**config.mk**
```make
export PLATFORM = asap7
export DESIGN_NAME = bf_io_responder
export DESIGN_NICKNAME = d
export VERILOG_FILES = /design/src/rtl/bf_io_responder_pkg.sv /design/src/rtl/bf_byte_fifo.sv /design/src/rtl/bf_io_responder.sv
export SDC_FILE = /design/constraint.sdc
export NUM_CORES = 1
export LEC_CHECK = 0
export BUFFER_PORTS_ARGS = -buffer_cell BUFx2_ASAP7_75t_R
export CAP_MARGIN = 40
export CORE_ASPECT_RATIO = 0.7
export CORE_UTILIZATION = 39
export CORNER = BC
export CTS_BUF_LIST = BUFx2_ASAP7_75t_R
export DETAILED_ROUTE_END_ITERATION = 10
export GPL_TIMING_DRIVEN = 0
export PLACE_DENSITY_LB_ADDON = 0.2
export REMOVE_ABC_BUFFERS = 1
export SYNTH_ARGS = -nofsm -noshare
export SYNTH_HDL_FRONTEND = slang
export SYNTH_SLANG_ARGS = --single-unit
export TNS_END_PERCENT = 20
```
**constraint.sdc**
```tcl
# times in ps, capacitances in fF
create_clock -name clk -period 485 [get_ports clk]
set_input_delay 121.25 -clock clk [delete_from_list [all_inputs] [get_ports clk]]
set_output_delay 121.25 -clock clk [all_outputs]
set_load 1 [all_outputs]
```
**src/rtl/bf_io_responder_pkg.sv**
```systemverilog
// Shared encodings for the CPU I/O bus responder: FSM states, bus direction
// constants and the level-width helper.
package bf_io_responder_pkg;

    typedef enum logic [1:0] {
        IO_RSP_IDLE = 2'd0,
        IO_RSP_WAIT = 2'd1,
        IO_RSP_ACK  = 2'd2
    } io_rsp_state_t;

    localparam logic IO_DIR_READ  = 1'b0;
    localparam logic IO_DIR_WRITE = 1'b1;

    localparam logic [7:0] IO_EOF_DEFAULT = 8'h00;

    function automatic int level_bits(input int depth);
        return $clog2(depth) + 1;
    endfunction

endpackage

```
**src/rtl/bf_byte_fifo.sv**
```systemverilog
// Byte FIFO with occupancy level and a combinational head.
// Push is ignored when full and pop is ignored when empty.
module bf_byte_fifo
    import bf_io_responder_pkg::*;
#(
    parameter int DEPTH = 16,
    parameter int LW    = level_bits(DEPTH)
) (
    input  logic          clk,
    input  logic          rst_n,
    input  logic          push,
    input  logic [7:0]    push_data,
    input  logic          pop,
    output logic          full,
    output logic          empty,
    output logic [LW-1:0] level,
    output logic [7:0]    head
);

    localparam int AW = $clog2(DEPTH);

    logic [7:0]    mem [DEPTH];
    logic [AW-1:0] wr_ptr;
    logic [AW-1:0] rd_ptr;
    logic [LW-1:0] count;
    logic          do_push;
    logic          do_pop;

    assign full    = (count == LW'(DEPTH));
    assign empty   = (count == '0);
    assign level   = count;
    assign head    = mem[rd_ptr];
    assign do_push = push && !full;
    assign do_pop  = pop && !empty;

    // Pointers wrap naturally because DEPTH is a power of two.
    always_ff @(posedge clk or negedge rst_n) begin
        if (!rst_n) begin
            wr_ptr <= '0;
            rd_ptr <= '0;
            count  <= '0;
        end else begin
            if (do_push) wr_ptr <= wr_ptr + 1'b1;
            if (do_pop)  rd_ptr <= rd_ptr + 1'b1;
            case ({do_push, do_pop})
                2'b10:   count <= count + 1'b1;
                2'b01:   count <= count - 1'b1;
                default: count <= count;
            endcase
        end
    end

    always_ff @(posedge clk) begin
        if (do_push) mem[wr_ptr] <= push_data;
    end

endmodule

```
**src/rtl/bf_io_responder.sv**
```systemverilog
// Responder for the CPU I/O bus: completes CPU reads from the RX FIFO and
// CPU writes into the TX FIFO with a four-phase req/ack handshake.
module bf_io_responder
    import bf_io_responder_pkg::*;
#(
    parameter int         FIFO_DEPTH  = 16,
    parameter int         LEVEL_WIDTH = 5,
    parameter logic [7:0] EOF_VALUE   = IO_EOF_DEFAULT
) (
    input  logic                   clk,
    input  logic                   rst_n,
    input  logic                   io_req,
    input  logic                   io_dir,
    input  logic [7:0]             io_wdata,
    output logic                   io_ack,
    output logic [7:0]             io_rdata,
    input  logic                   rx_valid,
    input  logic [7:0]             rx_data,
    output logic                   rx_ready,
    output logic                   tx_valid,
    output logic [7:0]             tx_data,
    input  logic                   tx_ready,
    input  logic                   in_eof,
    output logic [LEVEL_WIDTH-1:0] rx_level,
    output logic [LEVEL_WIDTH-1:0] tx_level
);

    io_rsp_state_t state;
    logic          dir_q;
    logic [7:0]    wdata_q;
    logic          rx_full;
    logic          rx_empty;
    logic [7:0]    rx_head;
    logic          tx_full;
    logic          tx_empty;
    logic          rx_pop;
    logic          tx_push;

    // These mirror the WAIT branches below so each request moves exactly one byte.
    assign rx_pop  = (state == IO_RSP_WAIT) && io_req && (dir_q == IO_DIR_READ) && !rx_empty;
    assign tx_push = (state == IO_RSP_WAIT) && io_req && (dir_q == IO_DIR_WRITE) && !tx_full;

    assign rx_ready = !rx_full;
    assign tx_valid = !tx_empty;

    bf_byte_fifo #(.DEPTH(FIFO_DEPTH), .LW(LEVEL_WIDTH)) u_rx_fifo (
        .clk       (clk),
        .rst_n     (rst_n),
        .push      (rx_valid),
        .push_data (rx_data),
        .pop       (rx_pop),
        .full      (rx_full),
        .empty     (rx_empty),
        .level     (rx_level),
        .head      (rx_head)
    );

    bf_byte_fifo #(.DEPTH(FIFO_DEPTH), .LW(LEVEL_WIDTH)) u_tx_fifo (
        .clk       (clk),
        .rst_n     (rst_n),
        .push      (tx_push),
        .push_data (wdata_q),
        .pop       (tx_ready),
        .full      (tx_full),
        .empty     (tx_empty),
        .level     (tx_level),
        .head      (tx_data)
    );

    always_ff @(posedge clk or negedge rst_n) begin
        if (!rst_n) begin
            state    <= IO_RSP_IDLE;
            io_ack   <= 1'b0;
            io_rdata <= 8'h00;
            dir_q    <= IO_DIR_READ;
            wdata_q  <= 8'h00;
        end else begin
            case (state)
                IO_RSP_IDLE: begin
                    if (io_req) begin
                        dir_q   <= io_dir;
                        wdata_q <= io_wdata;
                        state   <= IO_RSP_WAIT;
                    end
                end
                IO_RSP_WAIT: begin
                    // A request withdrawn before completion is abandoned silently.
                    if (!io_req) begin
                        state <= IO_RSP_IDLE;
                    end else if (dir_q == IO_DIR_READ) begin
                        if (!rx_empty) begin
                            io_rdata <= rx_head;
                            io_ack   <= 1'b1;
                            state    <= IO_RSP_ACK;
                        end else if (in_eof) begin
                            io_rdata <= EOF_VALUE;
                            io_ack   <= 1'b1;
                            state    <= IO_RSP_ACK;
                        end
                    end else if (!tx_full) begin
                        io_ack <= 1'b1;
                        state  <= IO_RSP_ACK;
                    end
                end
                IO_RSP_ACK: begin
                    if (!io_req) begin
                        io_ack <= 1'b0;
                        state  <= IO_RSP_IDLE;
                    end
                end
                default: begin
                    io_ack <= 1'b0;
                    state  <= IO_RSP_IDLE;
                end
            endcase
        end
    end

endmodule

```
==> results.toml, run 1 <==
[run_status]
status = "finished clean"

[timing]
timing.fmax_mhz = 2160
worst_pin_slew_ps = 173
fin_skew_ps = 9.60
setup_violations = 0
rsz0062_at_grt = "false"
fin_hold_ws_ps = 44.4
finalHoldViolCount = 0
min_period_ps = 463
finalMaxSlewViolations = 0
fin_crit_sh_pct = 95.4
relSlewSlack_pct = 46.0

[yosys]
yosys_warnings = 1
synth_area_leaders = "DFFHQNx1 (35%), DFFASRHQNx1 (8.1%), AOI21x1 (7.1%), AO21x1 (6.7%), OA211x2 (6.2%)"
ys.flop_type = "DFFHQNx1"
synth_xor_xnor_area_share_pct = 1.49
synthCells = 1634
yosys.area_share.simple_pct = 24.0
yosys.area.top_type = "DFFHQNx1"
synth-compound-area-share_pct = 23.8
synth_fa_ha_area_share_pct = 0.189
synth_top_area_share_pct = 34.6
avgSynthCellArea_um2 = 0.132
synth_seq_area_share_pct = 42.7
ys_seq_elements = 302
synth_comb_area_leader = "simple AND/OR/NAND/NOR gates"
synthArstFlopShare_pct = 15.2
netlist_area_um2 = 215
synth_cell_type_count = 37

[setup_path]
timing.rr.end = "io_rdata[3]"
critPathLaunchType = "flip-flop"
arrival_ps = 342
r2r-start = "u_rx_fifo.rd_ptr[0]"
critical_path_class = "flip-flop to output pin"
crit_fanout = 22
crit_end = "tx_data[7]"
ff2ff_setup_slack_ps = 161
reg2reg_depth = 9
startpoint = "u_tx_fifo.rd_ptr[0]"
cp.required_ps = 364
critPathCaptureType = "output pin"

[cells_and_area]
stdcell_count = 1904
syn2layout_area_growth_pct = 6.00
layout_common_cells = "DFFHQNx1 (256), AO21x1 (165), INVx1 (150), NOR2x1 (150), AOI21x1 (132)"
layout_commonest_cell = "DFFHQNx1"
antennaDiodeCount = 0
drive_above_1_share_pct = 29.9
fin_nets = 1711

[cts]
clockBufferDepth = 3
htree_levels = 2
root_buffer = "BUFx2"
cts_buffers = 52
cts_tree = "done"
clkTransAtPathRegs_ps = 19
clk_latency_ps = 79
clock_sinks = 302

[global_route]
grt_max_degree = 47
grt_use_total_pct = 8.42
grt_overflow = 0
grt_pass1_vias = 12500
grt_pass1_wl_um = 6970

[pwr]
ir_worst_vdd_mv = 4.12
powerDensity_nw_per_um2 = 22600
leakage_nw = 136

[drt]
ant_nets = 0
wl_per_cell_um = 2.41
routed_via_density = 7.41
num_vias = 14100
drt-initial-drc-count = 241
drcViolationCount = 0
wl_um = 4590
drt_first_pass_iters = 4

[flow_run]
cap_violations = 0

[placement]
placedCellCount = 1809
hpwl_um = 3050
globalplace.congestion = 0.563
io_buffer_count = 51

[die]
core_area_um2 = 545
die_height_um = 21.7
dieArea_um2 = 652
io_pins = 52
rows = 72
dieWidth_um = 30.1
start_util_pct = 39.5

[min_path]
hold_class = "flip-flop to flip-flop"
per-layer routing:
layer / vias up / wire length (um) / part of all wire [%] / GRT usage, %
M1: 5537 / - / - / -
M2: 7899 / 2190 / 48 / 23.3
M3: 555 / 1930 / 42 / 14.3
M4: 113 / 364 / 7.9 / 2.05
M5: 0 / 113 / 2.5 / 1.86
M6: 0 / 0 / 0 / 0
M7: - / 0 / 0 / 0
state kept, by name, summed over array words and instances, names as in the netlist, 5 cells and up:
name             cells
wdata_q              8
u_rx_fifo.mem      128
u_tx_fifo.level      5
u_rx_fifo.level      5
u_tx_fifo.mem      128
io_rdata             8
power breakdown:
group	internal (mW)	switching, mW
Clock	0.219	0.356
Combinational	1.32	1.07
Sequential	1.73	0.465
worst min-delay path by stage:
stage	startpoint	end	slack (ps)	depth (start not counted)
2_1_floorplan	u_tx_fifo.mem[11][0]	u_tx_fifo.mem[11][0]	44	2
3_3_place_gp	u_tx_fifo.mem[6][4]	u_tx_fifo.mem[6][4]	44	2
3_5_place_dp	u_tx_fifo.mem[11][0]	u_tx_fifo.mem[11][0]	44	2
4_1_cts	u_tx_fifo.mem[11][0]	u_tx_fifo.mem[11][0]	45	2
5_1_grt	io_wdata[4]	wdata_q[4]	40	2
6_report	u_tx_fifo.mem[6][2]	u_tx_fifo.mem[6][2]	44	2
layout make-up:
| type | count | area, um^2 |
|---|---|---|
| Fill cell | 2699 | 316 |
| Multi-Input combinational cell | 1051 | 106 |
| Sequential cell | 302 | 92.1 |
| Timing Repair Buffer | 76 | 9.11 |
| Inverter | 157 | 6.97 |
| Clock buffer | 79 | 5.76 |
| Tap cell | 181 | 5.28 |
| Tie cell | 46 | 2.01 |
| Clock inverter | 12 | 0.729 |
critical path: stages (launching register included):
cell and delay [ps]:
DFFASRHQNx1 55, BUFx12f 21, BUFx12f 19, INVx2 23, OA211x2 45, OR3x1 22, AND3x1 19, AO21x1 19
BUFx2 15
logic make-up (layout without fill, tap and decap cells):
logic type                 count (synthesis)  count (layout)
xor gates and xnor gates                  20              20
and+or+nand+nor                          547             547
other                                      1              46
DFF                                      302             302
AOI/OAI and AO/OA                        482             482
buffers and inverters                    280             324
adders and majority gates                  2               2
stage by stage:
stage	area (um^2)	total power [mW]	setup WS [ps]	setup TNS, ps	util [%]
final	228	5.16	22.1	0	41.9
after detailed placement	221	4.62	28.2	0	40.6
after floorplan	207	4.19	-48.7	-298	-
after global placement	216	4.58	-183	-2043	39.7
after global routing	228	5.36	3.19	0	41.9
after CTS	228	5.18	0.448	0	41.9
cells in the mapped netlist (14+ instances only):
cell type    instances
DFFHQNx1           256
AND2x2             130
OA21x2              25
NOR2x1             150
OR3x1               46
INVx1              153
NAND2x1            119
DFFASRHQNx1         46
OA211x2            114
OR2x2               20
XNOR2x2             20
BUFx2              101
OAI21x1             22
AOI21x1            132
AND5x2              14
AND3x1              26
AO21x1             165
timing repair:
item,in CTS,in global routing
endpoints found under the hold margin,0,0
setup endpoints to repair,8,2
hold buffers,0,0
gates resized for setup,2,1
cloned,0,0
setup buffers,3,0
Note: power is estimated with default switching activity, not from simulation.
==> run 2: changes to the inputs <==
--- a/config.mk
+++ b/config.mk
@@ -5,13 +5,14 @@
 export SDC_FILE = /design/constraint.sdc
 export NUM_CORES = 1
 export LEC_CHECK = 0
-export BUFFER_PORTS_ARGS = -buffer_cell BUFx2_ASAP7_75t_R
 export CAP_MARGIN = 40
 export CORE_ASPECT_RATIO = 0.7
+export CORE_MARGIN = 0.5
 export CORE_UTILIZATION = 39
 export CORNER = BC
 export CTS_BUF_LIST = BUFx2_ASAP7_75t_R
 export DETAILED_ROUTE_END_ITERATION = 10
+export DONT_BUFFER_PORTS = 1
 export GPL_TIMING_DRIVEN = 0
 export PLACE_DENSITY_LB_ADDON = 0.2
 export REMOVE_ABC_BUFFERS = 1
==> results.toml, run 2 (synthesis results as in run 1) <==
[cells_and_area]
layout_commonest_cell = "DFFHQNx1"
final_util_pct = 41.2
syn2layout_area_growth_pct = 4.26
largest_registers = "u_rx_fifo.mem (128), u_tx_fifo.mem (128)"
stdcell_count = 1848
drive_above_1_share_pct = 27.6
layout_common_cells = "DFFHQNx1 (256), AO21x1 (165), INVx1 (150), NOR2x1 (150), AOI21x1 (132)"
fin_nets = 1659
antennaDiodeCount = 0
nFillCells = 2709

[drt]
m2_length_um = 2150
drt-initial-drc-count = 345
wl_um = 4620
drcViolationCount = 0
ant_nets = 0
routed_via_density = 7.60
num_vias = 14000
m4RoutedLength_um = 384
drt_first_pass_iters = 3
route.m3.wl_um = 1980
wl_per_cell_um = 2.50

[timing]
setup_violations = 0
fin_crit_sh_pct = 96.7
min_period_ps = 469
timing.fmax_mhz = 2130
worst_pin_slew_ps = 167
finalMaxSlewViolations = 0
timing.final.ws_setup_ps = 16.1
fin_hold_ws_ps = 25.8
finalHoldViolCount = 0
finalSetupTns_ps = 0
fin_skew_ps = 8.36
rsz0062_at_grt = "false"
relSlewSlack_pct = 47.8

[pwr]
seqPwrFrac_pct = 43.0
switching_share_pct = 36.6
powerDensity_nw_per_um2 = 22700
clkPwrFrac_pct = 11.1
p_comb_share_pct = 45.8
intPower_mw = 3.23
switchingPower_mw = 1.87
ir_worst_vdd_mv = 3.98
leakage_nw = 134

[cts]
clk_latency_ps = 78
clock_sinks = 302
root_buffer = "BUFx2"
cts_buffers = 52
cts_hold_repair.buffers = 0
clockBufferDepth = 3
cts_tree = "done"
clkTransAtPathRegs_ps = 19
htree_levels = 2

[setup_path]
arrival_ps = 348
crit_fanout = 21
cp.required_ps = 364
critical_path_class = "flip-flop to output pin"
critPathCaptureType = "output pin"
critPathLaunchType = "flip-flop"

[placement]
globalplace.congestion = 0.556
hpwl_um = 3030
io_buffer_count = 0
dp_slack_ps = 56.6
placedCellCount = 1757

[die]
start_util_pct = 39.5
dieWidth_um = 29.1
core_area_um2 = 545
rows = 72
dieArea_um2 = 601
io_pins = 52
die_height_um = 20.7

[min_path]
hold_class = "input port to asynchronous set/reset pin"

[flow_run]
cap_violations = 0

[global_route]
grt_overflow = 0
grt_use_total_pct = 9.11
grt_max_degree = 47
grt_pass1_vias = 12300
grt_pass1_wl_um = 6880

[run_status]
status = "finished clean"
run 2: cell types whose count changed in the layout (fill, tap and decap cells not counted), moves of 2 or more:
| cell | previous run | this run |
|---|---|---|
| BUFx10 | 7 | 3 |
| INVx2 | 18 | 9 |
| BUFx12 | 0 | 2 |
| BUFx2 | 130 | 84 |
| BUFx12f | 11 | 15 |
run 2: worst max-delay path, stage by stage (launching register included):
cell and delay, ps:
DFFASRHQNx1 96, INVx2 51, OA211x2 52, OR3x1 20, AND3x1 17, AO21x1 20
run 2: repair_timing:
item | CTS | global route
resized for setup | 2 | 1
setup buffers | 1 | 1
setup endpoints to repair | 8 | 2
run 2: layout make-up:
| cell class | instances | area, um^2 | share of cell area [%] |
|---|---|---|---|
| Timing Repair Buffer | 24 | 5.54 | 2.47 |
| Multi-Input combinational cell | 1051 | 106 | 47.4 |
| Inverter | 157 | 6.97 | 3.10 |
| Tie cell | 46 | 2.01 | 0.896 |
| Sequential cell | 302 | 92.1 | 41.0 |
| Clock inverter | 3 | 0.190 | 0.0844 |
| Clock buffer | 84 | 6.12 | 2.73 |
| Tap cell | 181 | 5.28 | 2.35 |
run 2: routing by layer:
metal	part of all wire [%]	vias up	track usage, %
M4	8.3	129	2.67
M5	2.3	0	1.89
M7	0	-	0
M6	0	0	0
M1	-	5429	-
M2	47	7862	24.5
M3	43	620	15.9
run 2: path summary, 6_finish.rpt:
kind / start / end / slack (ps) / cells after the start
max in group asynchronous: rst_n / u_rx_fifo.wr_ptr[1] / 441 / 0
max reg2reg: u_rx_fifo.rd_ptr[0] / io_rdata[0] / 184 / 8
min reg2reg: u_tx_fifo.mem[11][0] / u_tx_fifo.mem[11][0] / 45 / 2
min in group clk: io_wdata[7] / wdata_q[7] / 41 / 1
max: u_tx_fifo.rd_ptr[0] / tx_data[1] / 16 / 5
min: rst_n / u_tx_fifo.level[4] / 26 / 0
run 2: power groups by stage:
stage	Sequential, mW	Clock [mW]	Combinational [mW]
finish	2.20	0.568	2.34
global route	2.23	0.615	2.45
CTS	2.22	0.580	2.30
detailed placement	2.27	0	2.29
global placement	2.46	0	2.06
floorplan	2.35	0	1.84
run 2: through the flow:
step / instance area, um^2 / power [mW]
finish: 225 / 5.10
floorplan: 207 / 4.19
global route: 225 / 5.29
global placement: 213 / 4.51
detailed placement: 218 / 4.55
CTS: 224 / 5.10
==> run 3: changes to the inputs <==
--- a/config.mk
+++ b/config.mk
@@ -5,6 +5,7 @@
 export SDC_FILE = /design/constraint.sdc
 export NUM_CORES = 1
 export LEC_CHECK = 0
+export ABC_AREA = 1
 export CAP_MARGIN = 40
 export CORE_ASPECT_RATIO = 0.7
 export CORE_MARGIN = 0.5
@@ -14,6 +15,7 @@
 export DETAILED_ROUTE_END_ITERATION = 10
 export DONT_BUFFER_PORTS = 1
 export GPL_TIMING_DRIVEN = 0
+export MAX_ROUTING_LAYER = M5
 export PLACE_DENSITY_LB_ADDON = 0.2
 export REMOVE_ABC_BUFFERS = 1
 export SYNTH_ARGS = -nofsm -noshare
==> results.toml, run 3 <==
[die]
io_pins = 52
core_area_um2 = 525
dieWidth_um = 28.4
dieArea_um2 = 575
die_height_um = 20.2
rows = 71
start_util_pct = 39.2

[cells_and_area]
antennaDiodeCount = 0
layout_common_cells = "OA21x2 (286), NAND2x1 (268), DFFHQNx1 (256), AO21x1 (194), INVx1 (109)"
largest_registers = "u_rx_fifo.mem (128), u_tx_fifo.mem (128)"
stdcell_count = 1759
fin_nets = 1571
final_util_pct = 40.8
layout_commonest_cell = "OA21x2"
drive_above_1_share_pct = 29.1
syn2layout_area_growth_pct = 4.02

[drt]
num_vias = 13400
wl_per_cell_um = 2.48
routed_via_density = 7.62
drt_first_pass_iters = 4
drcViolationCount = 0
drt-initial-drc-count = 279
wl_um = 4360
ant_nets = 0

[pwr]
power_mw = 4.83
powerDensity_nw_per_um2 = 22600
switchingPower_mw = 1.77
ir_worst_vdd_mv = 5.87
switching_share_pct = 36.7
leakage_nw = 122
intPower_mw = 3.06
p_comb_share_pct = 46.8
clkPwrFrac_pct = 11.8
seqPwrFrac_pct = 41.4

[setup_path]
cp.required_ps = 364
ff2ff_setup_slack_ps = 48
timing.rr.end = "io_rdata[2]"
reg2reg_depth = 8
arrival_ps = 331
critical_path_class = "flip-flop to output pin"
critPathLaunchType = "flip-flop"
crit_fanout = 20
r2r-start = "u_rx_fifo.rd_ptr[0]"
critPathCaptureType = "output pin"

[cts]
root_buffer = "BUFx2"
clk_latency_ps = 77
clockBufferDepth = 3
cts_hold_repair.buffers = 0
clock_sinks = 302
cts_tree = "done"
cts_buffers = 53
clkTransAtPathRegs_ps = 19
htree_levels = 2

[global_route]
grt_overflow = 0
grt_pass1_vias = 11700
grt_use_total_pct = 11.9
grt_max_degree = 47
grt_pass1_wl_um = 6600

[placement]
hpwl_um = 2820
dp_slack_ps = 9.77
placedCellCount = 1667
globalplace.congestion = 0.604
io_buffer_count = 0

[yosys]
synth_top_area_share_pct = 36.3
ys.flop_type = "DFFHQNx1"
yosys_warnings = 1
avgSynthCellArea_um2 = 0.135
synth_area_leaders = "DFFHQNx1 (36%), OA21x2 (14%), NAND2x1 (11%), DFFASRHQNx1 (8.5%), AO21x1 (8.3%)"
netlist_area_um2 = 206
synth_cell_type_count = 36
synth_seq_area_share_pct = 44.8
yosys.area.top_type = "DFFHQNx1"
ys_seq_elements = 302
yosysMostFrequentCell = "OA21x2"
synthArstFlopShare_pct = 15.2
synthCells = 1528
synth_commonest_cells = "OA21x2 (286), NAND2x1 (268), DFFHQNx1 (256)"

[timing]
timing.fmax_mhz = 2210
relSlewSlack_pct = 48.1
fin_skew_ps = 7.69
finalHoldViolCount = 0
worst_pin_slew_ps = 166
min_period_ps = 452
timing.final.ws_setup_ps = 32.7
fin_crit_sh_pct = 93.2
finalMaxSlewViolations = 0
rsz0062_at_grt = "false"
finalSetupTns_ps = 0
setup_violations = 0

[run_status]
status = "finished clean"

[min_path]
hold_class = "input port to asynchronous set/reset pin"

[flow_run]
cap_violations = 0
[run 3: changes by cell type after synthesis, moves of 43 or more]
cell,change
OA21x2,+261
NOR2x1,-63
INVx1,-43
AND2x2,-118
NAND2x1,+149
OA211x2,-110
OR3x1,-45
AOI21x1,-102
[run 3: per-stage QoR]
| step | cell area, um^2 | hold WS (ps) |
|---|---|---|
| final | 214 | 24.1 |
| after global routing | 214 | 11.5 |
| after CTS | 214 | 17.2 |
| after detailed placement | 207 | 42.8 |
| after global placement | 206 | 43.1 |
| after floorplan | 201 | 37.9 |
[run 3: what timing repair did]
item / CTS / global route
setup buffers: 2 / 0
cloned: 0 / 0
setup endpoints to repair: 8 / 7
resized for setup: 3 / 2
[run 3: cells by family (layout without fill, tap and decap cells)]
group | Yosys count | after routing | share of synthesized area (%)
and+or+nand+nor | 423 | 423 | 19.0
adders and majority gates | 2 | 2 | 0.198
other | 1 | 46 | 0.0213
DFF | 302 | 302 | 44.8
buffers and inverters | 204 | 212 | 5.91
AOI/OAI and AO/OA | 577 | 577 | 28.6
xor gates and xnor gates | 19 | 19 | 1.48
[run 3: power by group through the flow]
stage                     Sequential (mW)  Clock, mW  Combinational, mW
after floorplan                      2.02          0               1.93
after global placement               2.06          0               2.18
after detailed placement             2.04          0               2.23
after CTS                            2.00      0.584               2.26
after global routing                 2.02      0.620               2.36
final                                2.00      0.572               2.26
[run 3: worst max path at each step]
stage	endpoint	startpoint	slack, ps
floorplan	tx_data[0]	u_tx_fifo.rd_ptr[0]	5
global placement	tx_data[3]	u_tx_fifo.rd_ptr[0]	-134
detailed placement	tx_data[1]	u_tx_fifo.rd_ptr[0]	10
CTS	tx_data[3]	u_tx_fifo.rd_ptr[2]	14
global route	tx_data[1]	u_tx_fifo.rd_ptr[0]	11
finish	tx_data[4]	u_tx_fifo.rd_ptr[0]	33
[run 3: cell type report]
| cell class | instances | area [um^2] |
|---|---|---|
| Multi-Input combinational cell | 1021 | 101 |
| Tap cell | 178 | 5.19 |
| Clock buffer | 84 | 6.12 |
| Timing Repair Buffer | 8 | 1.63 |
| Tie cell | 46 | 2.01 |
| Clock inverter | 6 | 0.350 |
| Sequential cell | 302 | 92.1 |
| Inverter | 114 | 5.10 |
| Fill cell | 2597 | 311 |
[run 3: routing by layer]
metal  track usage (%)  up-vias  routed length [um]
M1                   -     5080                   -
M2                26.5     7567                2170
M3                14.9      649                1720
M4                2.26      113                 371
M5                1.89        0                 102
M6                   -        0                   0
M7                   -        -                   0
[run 3: critical path: stages, from the launching register on]
cell and delay, ps:
DFFASRHQNx1 44, BUFx6f 18, INVx3 23, NOR2x1 15, INVx1 41, BUFx12f 26, OA21x2 19, OA21x2 16
NOR2x1 8, OAI21x1 16, OAI21x1 14
